**config.mk**
```make
export PLATFORM = ihp-sg13g2
export DESIGN_NAME = arb_mux_reg
export DESIGN_NICKNAME = d
export VERILOG_FILES = /design/src/rtl/arb_mux_reg_pkg.sv /design/src/rtl/arb_mux_reg_rr_arbiter.sv /design/src/rtl/arb_mux_reg.sv
export SDC_FILE = /design/constraint.sdc
export NUM_CORES = 1
export LEC_CHECK = 0
export BUFFER_PORTS_ARGS = -buffer_cell sg13g2_buf_2
export CAP_MARGIN = 20
export CORE_MARGIN = 25
export CORE_UTILIZATION = 31
export CTS_CLUSTER_SIZE = 5
export DETAILED_ROUTE_END_ITERATION = 8
export SYNTH_ARGS = -nofsm -noshare
export SYNTH_HDL_FRONTEND = slang
export SYNTH_HIERARCHICAL = 1
export SYNTH_SLANG_ARGS = --single-unit
```
**constraint.sdc**
```tcl
create_clock -name clk -period 5.3 [get_ports clk]
set_input_delay 1.06 -clock clk [delete_from_list [all_inputs] [get_ports clk]]
set_output_delay 1.06 -clock clk [all_outputs]
set_load 0.03 [all_outputs]
```
**src/rtl/arb_mux_reg_pkg.sv**
```systemverilog
// Shared definitions for the registered N:1 arbitrating selector.
package arb_mux_reg_pkg;

  localparam logic MODE_RR    = 1'b0;
  localparam logic MODE_FIXED = 1'b1;

  // Number of bits needed to encode n distinct values (n >= 2).
  function automatic int clog2(input int n);
    int r;
    r = 0;
    for (int k = 0; k < 32; k++) begin
      if ((1 << r) < n) r++;
    end
    return r;
  endfunction

endpackage

```
**src/rtl/arb_mux_reg_rr_arbiter.sv**
```systemverilog
// Round-robin arbiter: rotate requests so the search starts just after the
// last winner, take the lowest set bit, then rotate the one-hot result back.
module arb_mux_reg_rr_arbiter
  import arb_mux_reg_pkg::*;
#(
  parameter int CHANNELS = 16,
  parameter int SEL_W    = clog2(CHANNELS)
) (
  input  logic [CHANNELS-1:0] req,
  input  logic [SEL_W-1:0]    ptr,
  input  logic                en,
  output logic [CHANNELS-1:0] grant,
  output logic [SEL_W-1:0]    idx
);

  logic [SEL_W-1:0]    start;
  logic [CHANNELS-1:0] rot;
  logic [CHANNELS-1:0] oh_rot;
  logic [SEL_W-1:0]    pick;
  logic                found;
  logic [SEL_W:0]      sum;

  // Rotate requests right so bit 0 is the channel after the previous winner.
  always_comb begin
    start = (ptr == SEL_W'(CHANNELS - 1)) ? '0 : ptr + 1'b1;
    rot   = CHANNELS'({req, req} >> start);
  end

  // Lowest-index pick in the rotated frame.
  always_comb begin
    found  = 1'b0;
    pick   = '0;
    oh_rot = '0;
    for (int j = 0; j < CHANNELS; j++) begin
      if (!found && rot[j]) begin
        found     = 1'b1;
        pick      = SEL_W'(j);
        oh_rot[j] = 1'b1;
      end
    end
  end

  // Rotate the winner back into channel numbering, both one-hot and encoded.
  always_comb begin
    sum = {1'b0, pick} + {1'b0, start};
    if (sum >= (SEL_W + 1)'(CHANNELS)) sum = sum - (SEL_W + 1)'(CHANNELS);
    idx   = sum[SEL_W-1:0];
    grant = (en && found) ? CHANNELS'(({oh_rot, oh_rot} << start) >> CHANNELS) : '0;
  end

endmodule

```
**src/rtl/arb_mux_reg.sv**
```systemverilog
// Registered N:1 selector with valid/ready on every channel and on the output.
// Round-robin or fixed-select arbitration feeds a one-word output register.
module arb_mux_reg
  import arb_mux_reg_pkg::*;
#(
  parameter int WIDTH    = 16,
  parameter int CHANNELS = 16,
  parameter int SEL_W    = clog2(CHANNELS)
) (
  input  logic                      clk,
  input  logic                      rst_n,
  input  logic                      mode,
  input  logic [SEL_W-1:0]          sel,
  input  logic [CHANNELS*WIDTH-1:0] in_data,
  input  logic [CHANNELS-1:0]       in_valid,
  output logic [CHANNELS-1:0]       in_ready,
  output logic [WIDTH-1:0]          out_data,
  output logic [SEL_W-1:0]          out_sel,
  output logic                      out_valid,
  input  logic                      out_ready
);

  logic                load_en;
  logic                take;
  logic [SEL_W-1:0]    ptr;
  logic [CHANNELS-1:0] rr_grant;
  logic [SEL_W-1:0]    rr_idx;
  logic [CHANNELS-1:0] fixed_grant;
  logic [CHANNELS-1:0] grant;
  logic [SEL_W-1:0]    grant_idx;
  logic [WIDTH-1:0]    mux_data;

  // The output register can accept a word when empty or draining this cycle.
  assign load_en = ~out_valid | out_ready;

  arb_mux_reg_rr_arbiter #(
    .CHANNELS (CHANNELS),
    .SEL_W    (SEL_W)
  ) u_rr (
    .req   (in_valid),
    .ptr   (ptr),
    .en    (mode == MODE_RR),
    .grant (rr_grant),
    .idx   (rr_idx)
  );

  // Fixed mode grants only the selected channel; out-of-range sel grants none.
  always_comb begin
    fixed_grant = '0;
    for (int i = 0; i < CHANNELS; i++) begin
      fixed_grant[i] = (sel == SEL_W'(i)) & in_valid[i];
    end
  end

  // Pick the active grant source for this cycle.
  always_comb begin
    grant     = (mode == MODE_FIXED) ? fixed_grant : rr_grant;
    grant_idx = (mode == MODE_FIXED) ? sel : rr_idx;
  end

  // Ready is withheld during reset and while the held word is backpressured.
  assign in_ready = grant & {CHANNELS{load_en & rst_n}};
  assign take     = |in_ready;

  // AND-OR data mux driven by the one-hot grant.
  always_comb begin
    mux_data = '0;
    for (int i = 0; i < CHANNELS; i++) begin
      mux_data = mux_data | (in_data[i*WIDTH +: WIDTH] & {WIDTH{grant[i]}});
    end
  end

  // Output register and round-robin pointer: load on transfer, clear on drain.
  always_ff @(posedge clk or negedge rst_n) begin
    if (!rst_n) begin
      out_valid <= 1'b0;
      out_data  <= '0;
      out_sel   <= '0;
      ptr       <= SEL_W'(CHANNELS - 1);
    end else if (take) begin
      out_valid <= 1'b1;
      out_data  <= mux_data;
      out_sel   <= grant_idx;
      ptr       <= grant_idx;
    end else if (out_ready) begin
      out_valid <= 1'b0;
    end
  end

endmodule

```
==> After elaboration in Yosys (flattened, before gate mapping) <==
Index checks and enable logic that the tools add are counted.
{ "word_totals": {"register_bits": 25, "input_bits": 280, "out_inout_bits": 37} }
{ "classes": {"addsub": 3, "magnitude_cmp": 1, "eq_ne": 16, "shifts": 2, "muxes": 53, "n_bitwise": 52, "reduce_logical": 34} }
{ "op_table": {"columns": ["operator", "n"], "rows": [
  ["$and 16x16->16", 17],
  ["$or 16x16->16", 15],
  ["$mux 4", 11],
  ["$eq 4x4->1 const B", 9],
  ["$mux 1", 34],
  ["$mux 16", 2],
  ["$shl 32x4->32", 1],
  ["$shr 32x4->16", 1],
  ["$and 1x1->1", 17],
  ["$eq 4x3->1 const B", 4],
  ["$logic_and 1x1->1", 16],
  ["$reduce_or 16->1", 1],
  ["$logic_not 1->1", 15],
  ["$mux 3", 4],
  ["$eq 4x2->1 const B", 2],
  ["$add 4x4->5", 1],
  ["$ge 5x5->1 const B", 1],
  ["$add 4x1->4 const B", 1],
  ["$eq 4x1->1 const B", 1],
  ["$logic_not 4->1", 1],
  ["$mux 2", 2],
  ["$sub 4x1->4 const B", 1],
  ["$not 1->1", 2],
  ["$reduce_bool 2->1", 1],
  ["$or 1x1->1", 1]
]} }

==> Logic depth before layout (Yosys ltp) <==
Gate-level depths: netlist of the first run.
{ "logic_depth": {"word_depth": 68, "depth_mapped": 25} }

==> Modules after synthesis <==
Netlist of the first run, hierarchy kept.
{ "by_module_without_submodules": {"columns": ["module", "instances", "cells_each", "area_per_inst_um2"], "rows": [
  ["arb_mux_reg", 1, 393, 5267.8],
  ["arb_mux_reg_rr_arbiter", 1, 350, 5058.1]
]} }

==> Worst setup path after synthesis of the first run <==
Ideal clock, no wire load.
{ "synth_path": {"path_kind": "in2out", "start": "input port in_valid[4]", "end": "output port in_ready[7]", "arrival_ns": 3.355, "required_time_ns": 4.240, "slack_ns": 0.885, "stages": 16, "cell_sequence": "mux4_1 mux4_1 buf_2 or4_1 buf_2 nor2_1 and3_1 a21oi_1 o21ai_1 mux4_1 nor2b_1 nand2b_1 o21ai_1 buf_4 buf_1 nor2b_1"} }
{ "synth_via": {"elab_chain_len": 51} }
{ "synth_lines": {"columns": ["element", "line", "source"], "rows": [
  ["from (decl)", "arb_mux_reg.sv:15", "input logic [CHANNELS-1:0] in_valid,"],
  ["$shr 32x4->16 (*)", "arb_mux_reg_rr_arbiter.sv:26", "rot = CHANNELS'({req, req} >> start);"],
  ["$mux 1", "arb_mux_reg_rr_arbiter.sv:35", "if (!found && rot[j]) begin"],
  ["$logic_not 1->1", "arb_mux_reg_rr_arbiter.sv:35", null],
  ["$logic_and 1x1->1", "arb_mux_reg_rr_arbiter.sv:35", null],
  ["$mux 1", "arb_mux_reg_rr_arbiter.sv:35", null],
  ["$logic_not 1->1", "arb_mux_reg_rr_arbiter.sv:35", null],
  ["$logic_and 1x1->1", "arb_mux_reg_rr_arbiter.sv:35", null],
  ["$mux 1", "arb_mux_reg_rr_arbiter.sv:35", null],
  ["[36 not listed]", null, null],
  ["$logic_not 1->1", "arb_mux_reg_rr_arbiter.sv:35", null],
  ["$logic_and 1x1->1", "arb_mux_reg_rr_arbiter.sv:35", null],
  ["$mux 1", "arb_mux_reg_rr_arbiter.sv:35", null],
  ["$shl 32x4->32 or $logic_and 1x1->1 (tied branches)", "arb_mux_reg_rr_arbiter.sv:48", "grant = (en && found) ? CHANNELS'(({oh_rot, oh_rot} << start) >> CHANNELS) : '0;"],
  ["$mux 16 (*)", "arb_mux_reg_rr_arbiter.sv:48", null],
  ["via rr_grant[7]", "arb_mux_reg.sv:26", "logic [CHANNELS-1:0] rr_grant;"],
  ["$mux 16 (*)", "arb_mux_reg.sv:57", "grant = (mode == MODE_FIXED) ? fixed_grant : rr_grant;"],
  ["$and 16x16->16 (*)", "arb_mux_reg.sv:62", "assign in_ready = grant & {CHANNELS{load_en & rst_n}};"],
  ["to (decl)", "arb_mux_reg.sv:16", "output logic [CHANNELS-1:0] in_ready,"]
]} }
The timed path passes the listed nets; every way through them passes the cells marked *.

==> Worst setup path in the final report of the first run <==
{ "layout_path": {"start": "register ptr[0]", "end": "output port in_ready[7]"} }
{ "layout_via": {"elab_chain_len": 53} }
{ "layout_lines": {"columns": ["element", "line", "source"], "rows": [
  ["from (decl)", "arb_mux_reg.sv:25", "logic [SEL_W-1:0] ptr;"],
  ["from (signal assigned)", "arb_mux_reg.sv:79", "ptr <= SEL_W'(CHANNELS - 1);"],
  ["from (signal assigned)", "arb_mux_reg.sv:84", "ptr <= grant_idx;"],
  ["$add 4x1->4 or $eq 4x4->1 (tied branches)", "arb_mux_reg_rr_arbiter.sv:25", "start = (ptr == SEL_W'(CHANNELS - 1)) ? '0 : ptr + 1'b1;"],
  ["$mux 4 (*)", "arb_mux_reg_rr_arbiter.sv:25", null],
  ["$shr 32x4->16", "arb_mux_reg_rr_arbiter.sv:26", null],
  ["$mux 1", "arb_mux_reg_rr_arbiter.sv:35", null],
  ["$logic_not 1->1", "arb_mux_reg_rr_arbiter.sv:35", null],
  ["$logic_and 1x1->1", "arb_mux_reg_rr_arbiter.sv:35", null],
  ["$mux 1", "arb_mux_reg_rr_arbiter.sv:35", null],
  ["$logic_not 1->1", "arb_mux_reg_rr_arbiter.sv:35", null],
  ["[38 not listed]", null, null],
  ["$logic_not 1->1", "arb_mux_reg_rr_arbiter.sv:35", null],
  ["$logic_and 1x1->1", "arb_mux_reg_rr_arbiter.sv:35", null],
  ["$mux 1", "arb_mux_reg_rr_arbiter.sv:35", null],
  ["$shl 32x4->32 or $logic_and 1x1->1 (tied branches)", "arb_mux_reg_rr_arbiter.sv:48", null],
  ["$mux 16 (*)", "arb_mux_reg_rr_arbiter.sv:48", null],
  ["via rr_grant[7]", "arb_mux_reg.sv:26", null],
  ["$mux 16 (*)", "arb_mux_reg.sv:57", null],
  ["$and 16x16->16 (*)", "arb_mux_reg.sv:62", null]
]} }
Marked as above.

==> results.py, run 1 <==
metrics = {
    "clock_network": {
        "cts_buffers": 5,
        "cts_tree": "built",
        "insertion_delay_ps": 140,
        "postCtsSetupRepairBufs": 0,
        "cts_num_sinks": 25,
        "cts_root_buf": "buf_8",
        "htree_levels": 2,
        "path_clk_slew_ps": 30,
        "cts_max_path_buffers": 2,
        "cts_resized": 0,
        "hold_buffers": 0,
    },
    "critical_path": {
        "reg2reg_slack_ps": 560,
        "r2r_start": "ptr[0]",
        "cp_data_required_time_ps": 4240,
        "path_delay_family": "simple AND/OR/NAND/NOR gates",
        "worst_path_largest_cell_delay_ps": 470,
        "endpoint_kind": "output pin",
        "cp_slowest_cell": "nor4_1",
        "cpMostUsedCell": "mux4_1",
        "r2r_end": "out_data[8]",
        "worst_r2r_path_depth": 22,
        "startpoint_type": "flip-flop",
        "worst-path-buf-inv": 4,
        "critPathKind": "flip-flop to output pin",
        "path_max_fanout": 8,
        "crit_chain": "inv_1 -> buf_1 -> buf_1 -> mux4_1 -> mux4_1 -> nor4_1 -> nand3_1 -> nor2_1 -> a21oi_1 -> o21ai_1 -> mux4_1 -> nor2b_1 -> nand2b_1 -> o21ai_1 -> nor2b_1 -> buf_2",
        "crit_arrival_ps": 3880,
    },
    "floorplan": {
        "die_w_um": 233,
        "rows": 47,
        "initial_core_util": 0.320,
        "die_y_um": 233,
        "die-area_mm2": 0.0541,
        "core_area_mm2": 0.0323,
        "tap_cells": 0,
        "top_level_ports": 317,
    },
    "global_route": {
        "grt_pass1_vias": 7663,
        "grt_pass1_wl_um": 63000,
        "grt.overflow.total": 0,
        "grt_max_degree": 9,
        "antenna_found_initial": 0,
        "grt_util_all_layers": 0.106,
    },
    "place": {
        "dp_hpwl_um": 39700,
        "place_area_mm2": 0.0128,
        "routabilityCongestion": 0.625,
        "io_buffer_count": 316,
    },
    "power": {
        "vdd.ir_drop.worst_v": 0.00602,
        "power.density_mw_per_mm2": 298,
        "p_leak_nw": 1270,
    },
    "layout": {
        "final_cell_mix": "buf_2 (319), a22oi_1 (139), buf_1 (85)",
        "nets": 1351,
        "final_common_cell": "buf_2",
        "drive_gt1_frac": 0.338,
        "diodes": 0,
        "design_area_mm2": 0.0129,
        "area_growth_pct": 24.7,
    },
    "routing": {
        "wl_metal3_um": 20400,
        "wl_metal4_um": 2420,
        "wl_um": 45300,
        "dr.first_iter.drc_count": 808,
        "wl_metal2_um": 22300,
        "ant_nets": 0,
        "drt-pass1-iter-count": 5,
        "drcViolationCount": 0,
        "num_vias": 7799,
        "vias_per_cell": 7.28,
        "wl_per_cell_um": 42.2,
    },
    "min_path": {
        "whs_path_depth": 2,
        "hp-class": "flip-flop to flip-flop",
        "whs_endpoint": "out_sel[2]",
        "hp-start": "out_sel[2]",
    },
    "run_status": {
        "status": "complete, no violations",
    },
    "synth": {
        "syn_nets": 1023,
        "syn_avg_cell_area_um2": 13.9,
        "synth_cell_types": 38,
        "synth-compound-area-share": 0.238,
        "ys_warn_count": 4,
        "synth_comb_area_leader": "simple AND/OR/NAND/NOR gates",
        "synth_mux_area_frac": 0.233,
        "syn_inst": 743,
        "ys_seq_area_frac": 0.119,
        "synth_flop_cell": "dfrbpq_1",
        "synth-seq-cells": 25,
        "synth_xor_xnor_area_share": 0.0155,
        "synth_area_mm2": 0.0103,
        "synth_simple_gate_area_frac": 0.259,
    },
    "sta": {
        "fmax_ghz": 0.203,
        "fin_skew_ps": 1.82,
        "tns_ps": 0,
        "max_slew.worst_pin.slew_ps": 731,
        "rsz0062_at_grt": "no",
        "slew_violations": 0,
        "finalCriticalPeriod_ps": 4940,
        "drv_fanout": 0,
        "slew_headroom": 0.708,
        "post-route-period-util": 0.931,
        "hold_viol_final": 0,
        "report.final.setup_viol": 0,
    },
    "flow_run": {
        "drv_cap": 0,
    },
}
[synth_stat cells, types with 11 or more instances]
library cell / count / area, µm²
dfrbpq_1: 25 / 1220
nor3_1: 19 / 172
nand2_1: 23 / 167
a21oi_1: 29 / 263
nand3b_1: 16 / 203
mux4_1: 57 / 2170
buf_1: 32 / 232
mux2_1: 13 / 236
a21oi_2: 15 / 218
nor2b_1: 26 / 236
buf_2: 18 / 163
nand3_1: 18 / 163
nor2_1: 47 / 341
nor3_2: 16 / 261
nand2b_1: 17 / 154
or2_1: 11 / 99.8
buf_4: 19 / 276
and2_1: 18 / 163
inv_1: 55 / 299
o21ai_1: 25 / 227
a22oi_1: 139 / 1510
nor4_1: 11 / 120
nand4_1: 39 / 425
[layout make-up]
type                       count  area (µm²)
inverter                      56         307
clock inverter                 3        16.3
multi-input combinational    579        7710
sequential                    25        1220
fill                        2144       19400
timing repair buffer         404        3510
clock buffer                   5         118
[flip-flops by register name, summed over array words and instances, names as in the netlist]
name / flops
out_data: 16
out_sel: 4
out_valid: 1
ptr: 4
[per-layer routing]
metal | part of all wire | track usage | vias up
Metal3 | 0.45 | 0.172 | 388
Metal1 | - | - | 3588
Metal5 | 0.0025 | 0 | -
Metal4 | 0.053 | 0.00264 | 14
Metal2 | 0.49 | 0.257 | 3809
[power by group]
group | total [W] | internal (W) | switching (W)
combinational | 0.00329 | 0.00147 | 0.00182
clock | 0.000118 | 0.0000713 | 0.0000455
sequential | 0.000434 | 0.000401 | 0.0000329
[tightest hold or removal path, stage by stage, from the launching register on]
cell and delay, ps:
dfrbpq_1 170, inv_1 30, a21oi_1 50
[worst max-delay path by stage]
stage / start / cells after the start / to
2_1_floorplan: in_valid[4] / 16 / in_ready[7]
3_3_place_gp: in_valid[0] / 14 / in_ready[7]
3_5_place_dp: in_valid[12] / 20 / out_data[8]
4_1_cts: ptr[0] / 16 / in_ready[7]
5_1_grt: ptr[0] / 15 / in_ready[6]
6_report: ptr[0] / 16 / in_ready[7]
[kinds of logic after synthesis]
logic type | after synthesis
multiplexers | 70
buffers and inverters | 139
AO/OA/AOI/OAI | 226
AND/OR/NAND/NOR | 272
flip-flops | 25
XOR/XNOR | 11
[metrics by stage]
stage                     hold slack (ps)   util  worst slack, ps  cells  power [W]
after floorplan                       291      -              885    743    0.00311
after global placement                279  0.395              605   1064    0.00365
after detailed placement              282  0.395              559   1064    0.00366
after CTS                             292  0.399              490   1072    0.00379
after global routing                  308  0.399              194   1072    0.00408
final                                 287  0.399              364   1072    0.00384
Note: power is estimated with default switching activity, not from simulation.
==> inputs of run 2 (changes only) <==
--- a/config.mk
+++ b/config.mk
@@ -5,12 +5,12 @@
 export SDC_FILE = /design/constraint.sdc
 export NUM_CORES = 1
 export LEC_CHECK = 0
-export BUFFER_PORTS_ARGS = -buffer_cell sg13g2_buf_2
 export CAP_MARGIN = 20
 export CORE_MARGIN = 25
 export CORE_UTILIZATION = 31
 export CTS_CLUSTER_SIZE = 5
 export DETAILED_ROUTE_END_ITERATION = 8
+export DONT_BUFFER_PORTS = 1
 export SYNTH_ARGS = -nofsm -noshare
 export SYNTH_HDL_FRONTEND = slang
 export SYNTH_HIERARCHICAL = 1
==> run 2 against run 1 <==
  * Global-route usage fell by 0.79 points
  * Cell count fell by 30%
  * Critical path type unchanged
  * Core utilization fell by 8.9 points
  * Clock skew rose by 3.5 ps
  * Die area did not move
  * Register-to-register slack improved by 250 ps
  * Non-clock buffer count fell by 318
  * Final area fell by 22%
  * Highest routed layer unchanged
  * Maximum frequency rose by 0.55%
  * Count of clock-buffer cells in the layout did not move
  * Routed wire length fell by 7.8%
  * Worst setup slack improved by 27 ps
==> results.py, run 2 (synthesis results as in run 1) <==
metrics = {
    "global_route": {
        "antenna_found_initial": 0,
        "grt_util_all_layers": 0.0977,
        "grt_pass1_wl_um": 57800,
        "grt_max_degree": 27,
        "grt_pass1_vias": 6620,
        "grt.overflow.total": 0,
    },
    "routing": {
        "num_vias": 6638,
        "wl_per_cell_um": 55.4,
        "ant_nets": 0,
        "wl_um": 41800,
        "dr.first_iter.drc_count": 997,
        "drcViolationCount": 0,
        "drt-pass1-iter-count": 5,
        "vias_per_cell": 8.80,
    },
    "critical_path": {
        "crit_chain": "inv_1 -> buf_1 -> buf_1 -> mux4_1 -> mux4_1 -> or4_1 -> nor2_1 -> and3_1 -> a21oi_1 -> o21ai_1 -> nor2_1 -> o21ai_1 -> nand2b_1 -> o21ai_1 -> nor2b_1",
        "reg2reg_slack_ps": 810,
        "path_max_fanout": 8,
        "path_delay_family": "simple AND/OR/NAND/NOR gates",
        "cpMostUsedCell": "o21ai_1",
        "worst-path-buf-inv": 3,
        "cp_data_required_time_ps": 4240,
        "cp_slowest_cell": "nor2b_1",
        "critPathKind": "flip-flop to output pin",
        "startpoint_type": "flip-flop",
        "crit_arrival_ps": 3850,
        "endpoint_kind": "output pin",
        "worst_path_largest_cell_delay_ps": 420,
    },
    "layout": {
        "area_growth_pct": -3.00,
        "diodes": 0,
        "top_regs": "out_data (16), out_sel (4), ptr (4)",
        "largest_reg_flops": 16,
        "final_cell_mix": "a22oi_1 (139), buf_1 (83), inv_1 (58)",
        "nets": 1033,
        "final_common_cell": "a22oi_1",
        "design_area_mm2": 0.0100,
        "regMostFlops": "out_data",
        "drive_gt1_frac": 0.0610,
    },
    "sta": {
        "post-route-period-util": 0.926,
        "fmax_ghz": 0.204,
        "drv_fanout": 0,
        "finalCriticalPeriod_ps": 4910,
        "slew_violations": 0,
        "report.final.setup_viol": 0,
        "whs_ps": 311,
        "fin_skew_ps": 5.31,
        "rsz0062_at_grt": "no",
        "slew_headroom": 0.732,
        "setup_ws_ps": 391,
        "tns_ps": 0,
        "hold_viol_final": 0,
        "max_slew.worst_pin.slew_ps": 671,
    },
    "floorplan": {
        "core_area_mm2": 0.0323,
        "die_w_um": 233,
        "initial_core_util": 0.320,
        "die_y_um": 233,
        "tap_cells": 0,
        "top_level_ports": 317,
        "die-area_mm2": 0.0541,
        "rows": 47,
    },
    "place": {
        "dp_slack_ps": 668,
        "dp_hpwl_um": 37100,
        "io_buffer_count": 0,
        "routabilityCongestion": 0.656,
        "place_area_mm2": 0.00989,
    },
    "clock_network": {
        "cts_resized": 0,
        "insertion_delay_ps": 150,
        "htree_levels": 2,
        "cts_tree": "built",
        "cts_root_buf": "buf_8",
        "hold_buffers": 0,
        "postCtsSetupRepairBufs": 0,
        "cts_buffers": 5,
        "cts_num_sinks": 25,
        "cts_max_path_buffers": 2,
        "path_clk_slew_ps": 30,
    },
    "run_status": {
        "status": "complete, no violations",
    },
    "flow_run": {
        "drv_cap": 0,
    },
    "min_path": {
        "hp-class": "flip-flop to flip-flop",
    },
}
-- run 2: cell types whose count changed in the layout (fill, tap and decap cells not counted) --
cell | before | now
buf_2 | 319 | 2
buf_8 | 5 | 6
buf_1 | 85 | 83
-- run 2: per-layer routing --
metal / global-route usage / wire length, µm / up-vias
Metal5: 0.00300 / 760 / -
Metal4: 0.0100 / 2890 / 63
Metal3: 0.170 / 19400 / 442
Metal2: 0.212 / 18600 / 3183
Metal1: - / - / 2950
-- run 2: path summary, 6_finish.rpt --
kind | startpoint | to | cells past startpoint
max | ptr[0] | in_ready[3] | 15
min | ptr[1] | ptr[1] | 1
max reg2reg | ptr[0] | out_data[7] | 21
min reg2reg | ptr[1] | ptr[1] | 1
max in group asynchronous | rst_n | out_sel[2] | 0
min in group asynchronous | rst_n | out_valid | 0
-- run 2: through the flow --
stage / instances / utilization
after global placement: 746 / 0.306
after global routing: 754 / 0.310
after CTS: 754 / 0.310
after floorplan: 743 / -
final: 754 / 0.310
after detailed placement: 746 / 0.306
-- run 2: layout make-up --
type,instances,area [µm²]
Clock inverter,3,16.3
Clock buffer,5,118
Inverter,56,307
Fill cell,2205,22300
Timing Repair Buffer,86,644
Multi-Input combinational cell,579,7710
Sequential cell,25,1220
Power of run 2 is not shown: default switching activity piles up to over one toggle a cycle in this logic, so the estimate is an artifact.
==> inputs of run 3 (changes only) <==
--- a/config.mk
+++ b/config.mk
@@ -6,8 +6,8 @@
 export NUM_CORES = 1
 export LEC_CHECK = 0
 export CAP_MARGIN = 20
-export CORE_MARGIN = 25
 export CORE_UTILIZATION = 31
+export CTS_BUF_LIST = sg13g2_buf_4 sg13g2_buf_8 sg13g2_buf_16
 export CTS_CLUSTER_SIZE = 5
 export DETAILED_ROUTE_END_ITERATION = 8
 export DONT_BUFFER_PORTS = 1
==> run 3 against run 2 <==
  * Global-route usage rose by 1.4 points
  * Clock skew fell by 2.1 ps
  * Worst setup slack improved by 120 ps
  * Die area fell by 12%
  * Flip-flop and latch count did not move
  * Sequential share of layout area barely moved
  * Via count rose by 2.6%
  * First-iteration DRC count fell by 48%
  * Core utilization barely moved
  * Non-clock buffer count rose by 1
==> results.py, run 3 (synthesis results as in run 1) <==
metrics = {
    "place": {
        "routabilityCongestion": 0.665,
        "io_buffer_count": 0,
        "dp_hpwl_um": 36000,
    },
    "routing": {
        "wl_metal3_um": 19500,
        "wl_metal4_um": 2720,
        "drcViolationCount": 0,
        "wl_per_cell_um": 54.6,
        "wl_metal2_um": 17800,
        "num_vias": 6812,
        "dr.first_iter.drc_count": 520,
        "drt-pass1-iter-count": 4,
        "vias_per_cell": 9.02,
        "wl_um": 41200,
        "ant_nets": 0,
    },
    "sta": {
        "finalCriticalPeriod_ps": 4790,
        "slew_violations": 0,
        "post-route-period-util": 0.903,
        "tns_ps": 0,
        "slew_headroom": 0.746,
        "fin_skew_ps": 3.24,
        "report.final.setup_viol": 0,
        "fmax_ghz": 0.209,
        "rsz0062_at_grt": "no",
        "max_slew.worst_pin.slew_ps": 638,
        "hold_viol_final": 0,
        "drv_fanout": 0,
    },
    "floorplan": {
        "die_y_um": 218,
        "top_level_ports": 317,
        "die_w_um": 218,
        "core_area_mm2": 0.0323,
        "tap_cells": 0,
        "rows": 47,
        "initial_core_util": 0.320,
        "die-area_mm2": 0.0473,
    },
    "critical_path": {
        "startpoint_type": "flip-flop",
        "worst_r2r_path_depth": 23,
        "cp_data_required_time_ps": 4240,
        "crit_arrival_ps": 3730,
        "path_max_fanout": 8,
        "reg2reg_slack_ps": 770,
        "r2r_start": "ptr[2]",
        "startpoint": "ptr[2]",
        "endpoint": "in_ready[14]",
        "critPathKind": "flip-flop to output pin",
        "endpoint_kind": "output pin",
        "r2r_end": "out_data[10]",
    },
    "layout": {
        "top_regs": "out_data (16), out_sel (4), ptr (4)",
        "seqCellArea_mm2": 0.00122,
        "final_common_cell": "a22oi_1",
        "multi_input_area_mm2": 0.00771,
        "diodes": 0,
        "fillCellCount": 2215,
        "nets": 1034,
        "regMostFlops": "out_data",
        "area_growth_pct": -3.06,
        "largest_reg_flops": 16,
        "final_cell_mix": "a22oi_1 (139), buf_1 (83), inv_1 (58)",
        "drive_gt1_frac": 0.0623,
    },
    "clock_network": {
        "hold_buffers": 0,
        "cts_num_sinks": 25,
        "cts_buffers": 5,
        "cts_max_path_buffers": 2,
        "insertion_delay_ps": 150,
        "cts_root_buf": "buf_8",
        "path_clk_slew_ps": 30,
        "postCtsSetupRepairBufs": 0,
        "cts_tree": "built",
        "htree_levels": 2,
        "cts_resized": 0,
    },
    "min_path": {
        "hp-class": "flip-flop to flip-flop",
    },
    "global_route": {
        "grt_util_all_layers": 0.111,
        "grt.overflow.total": 0,
        "grt_pass1_vias": 6570,
        "antenna_found_initial": 0,
        "grt_pass1_wl_um": 57900,
        "grt_max_degree": 27,
    },
    "run_status": {
        "status": "complete, no violations",
    },
    "flow_run": {
        "drv_cap": 0,
    },
}
-- run 3: cell types whose count changed in the layout (fill, tap and decap cells not counted), sizes merged --
cell  before  now
buf       91   92
-- run 3: worst min path at each step --
stage           start  cells past startpoint  slack, ps      to
2_1_floorplan  ptr[0]                      1        290  ptr[0]
3_3_place_gp   ptr[3]                      1        300  ptr[3]
3_5_place_dp   ptr[3]                      1        300  ptr[3]
4_1_cts        ptr[3]                      1        310  ptr[3]
5_1_grt        ptr[3]                      1        330  ptr[3]
6_report       ptr[3]                      1        310  ptr[3]
-- run 3: worst max-delay path: stages (launching register included) --
cell      delay (ps)
dfrbpq_1         180
inv_1            140
nand3_1          200
xnor2_1          550
buf_1            220
mux4_1           360
nor4_2           210
buf_1            190
nand4_1          230
mux2_1           180
a21oi_1          110
a21oi_1          110
a221oi_1         180
nand2b_1          80
o21ai_1          220
nor2b_1          410
-- run 3: cell type report --
type	instances	area share
Clock inverter	3	0.00163
Sequential cell	25	0.122
Inverter	56	0.0306
Timing Repair Buffer	87	0.0638
Clock buffer	5	0.0118
Multi-Input combinational cell	579	0.770
-- run 3: layer usage --
layer   global-route usage  up-vias  share of wire
Metal5             0.00709        -          0.027
Metal1                   -     2959              -
Metal4             0.00520       65          0.066
Metal2               0.243     3282           0.43
Metal3               0.194      506           0.47
-- run 3: metrics by stage --
step	worst slack [ps]	hold slack, ps	area, µm²	utilization	cells
after floorplan	885	291	10300	-	743
after global placement	708	300	9880	0.306	747
after detailed placement	674	303	9880	0.306	747
after CTS	534	313	10000	0.310	755
after global routing	242	327	10000	0.310	755
final	512	314	10000	0.310	755
Power of run 3 is left out for the same reason.
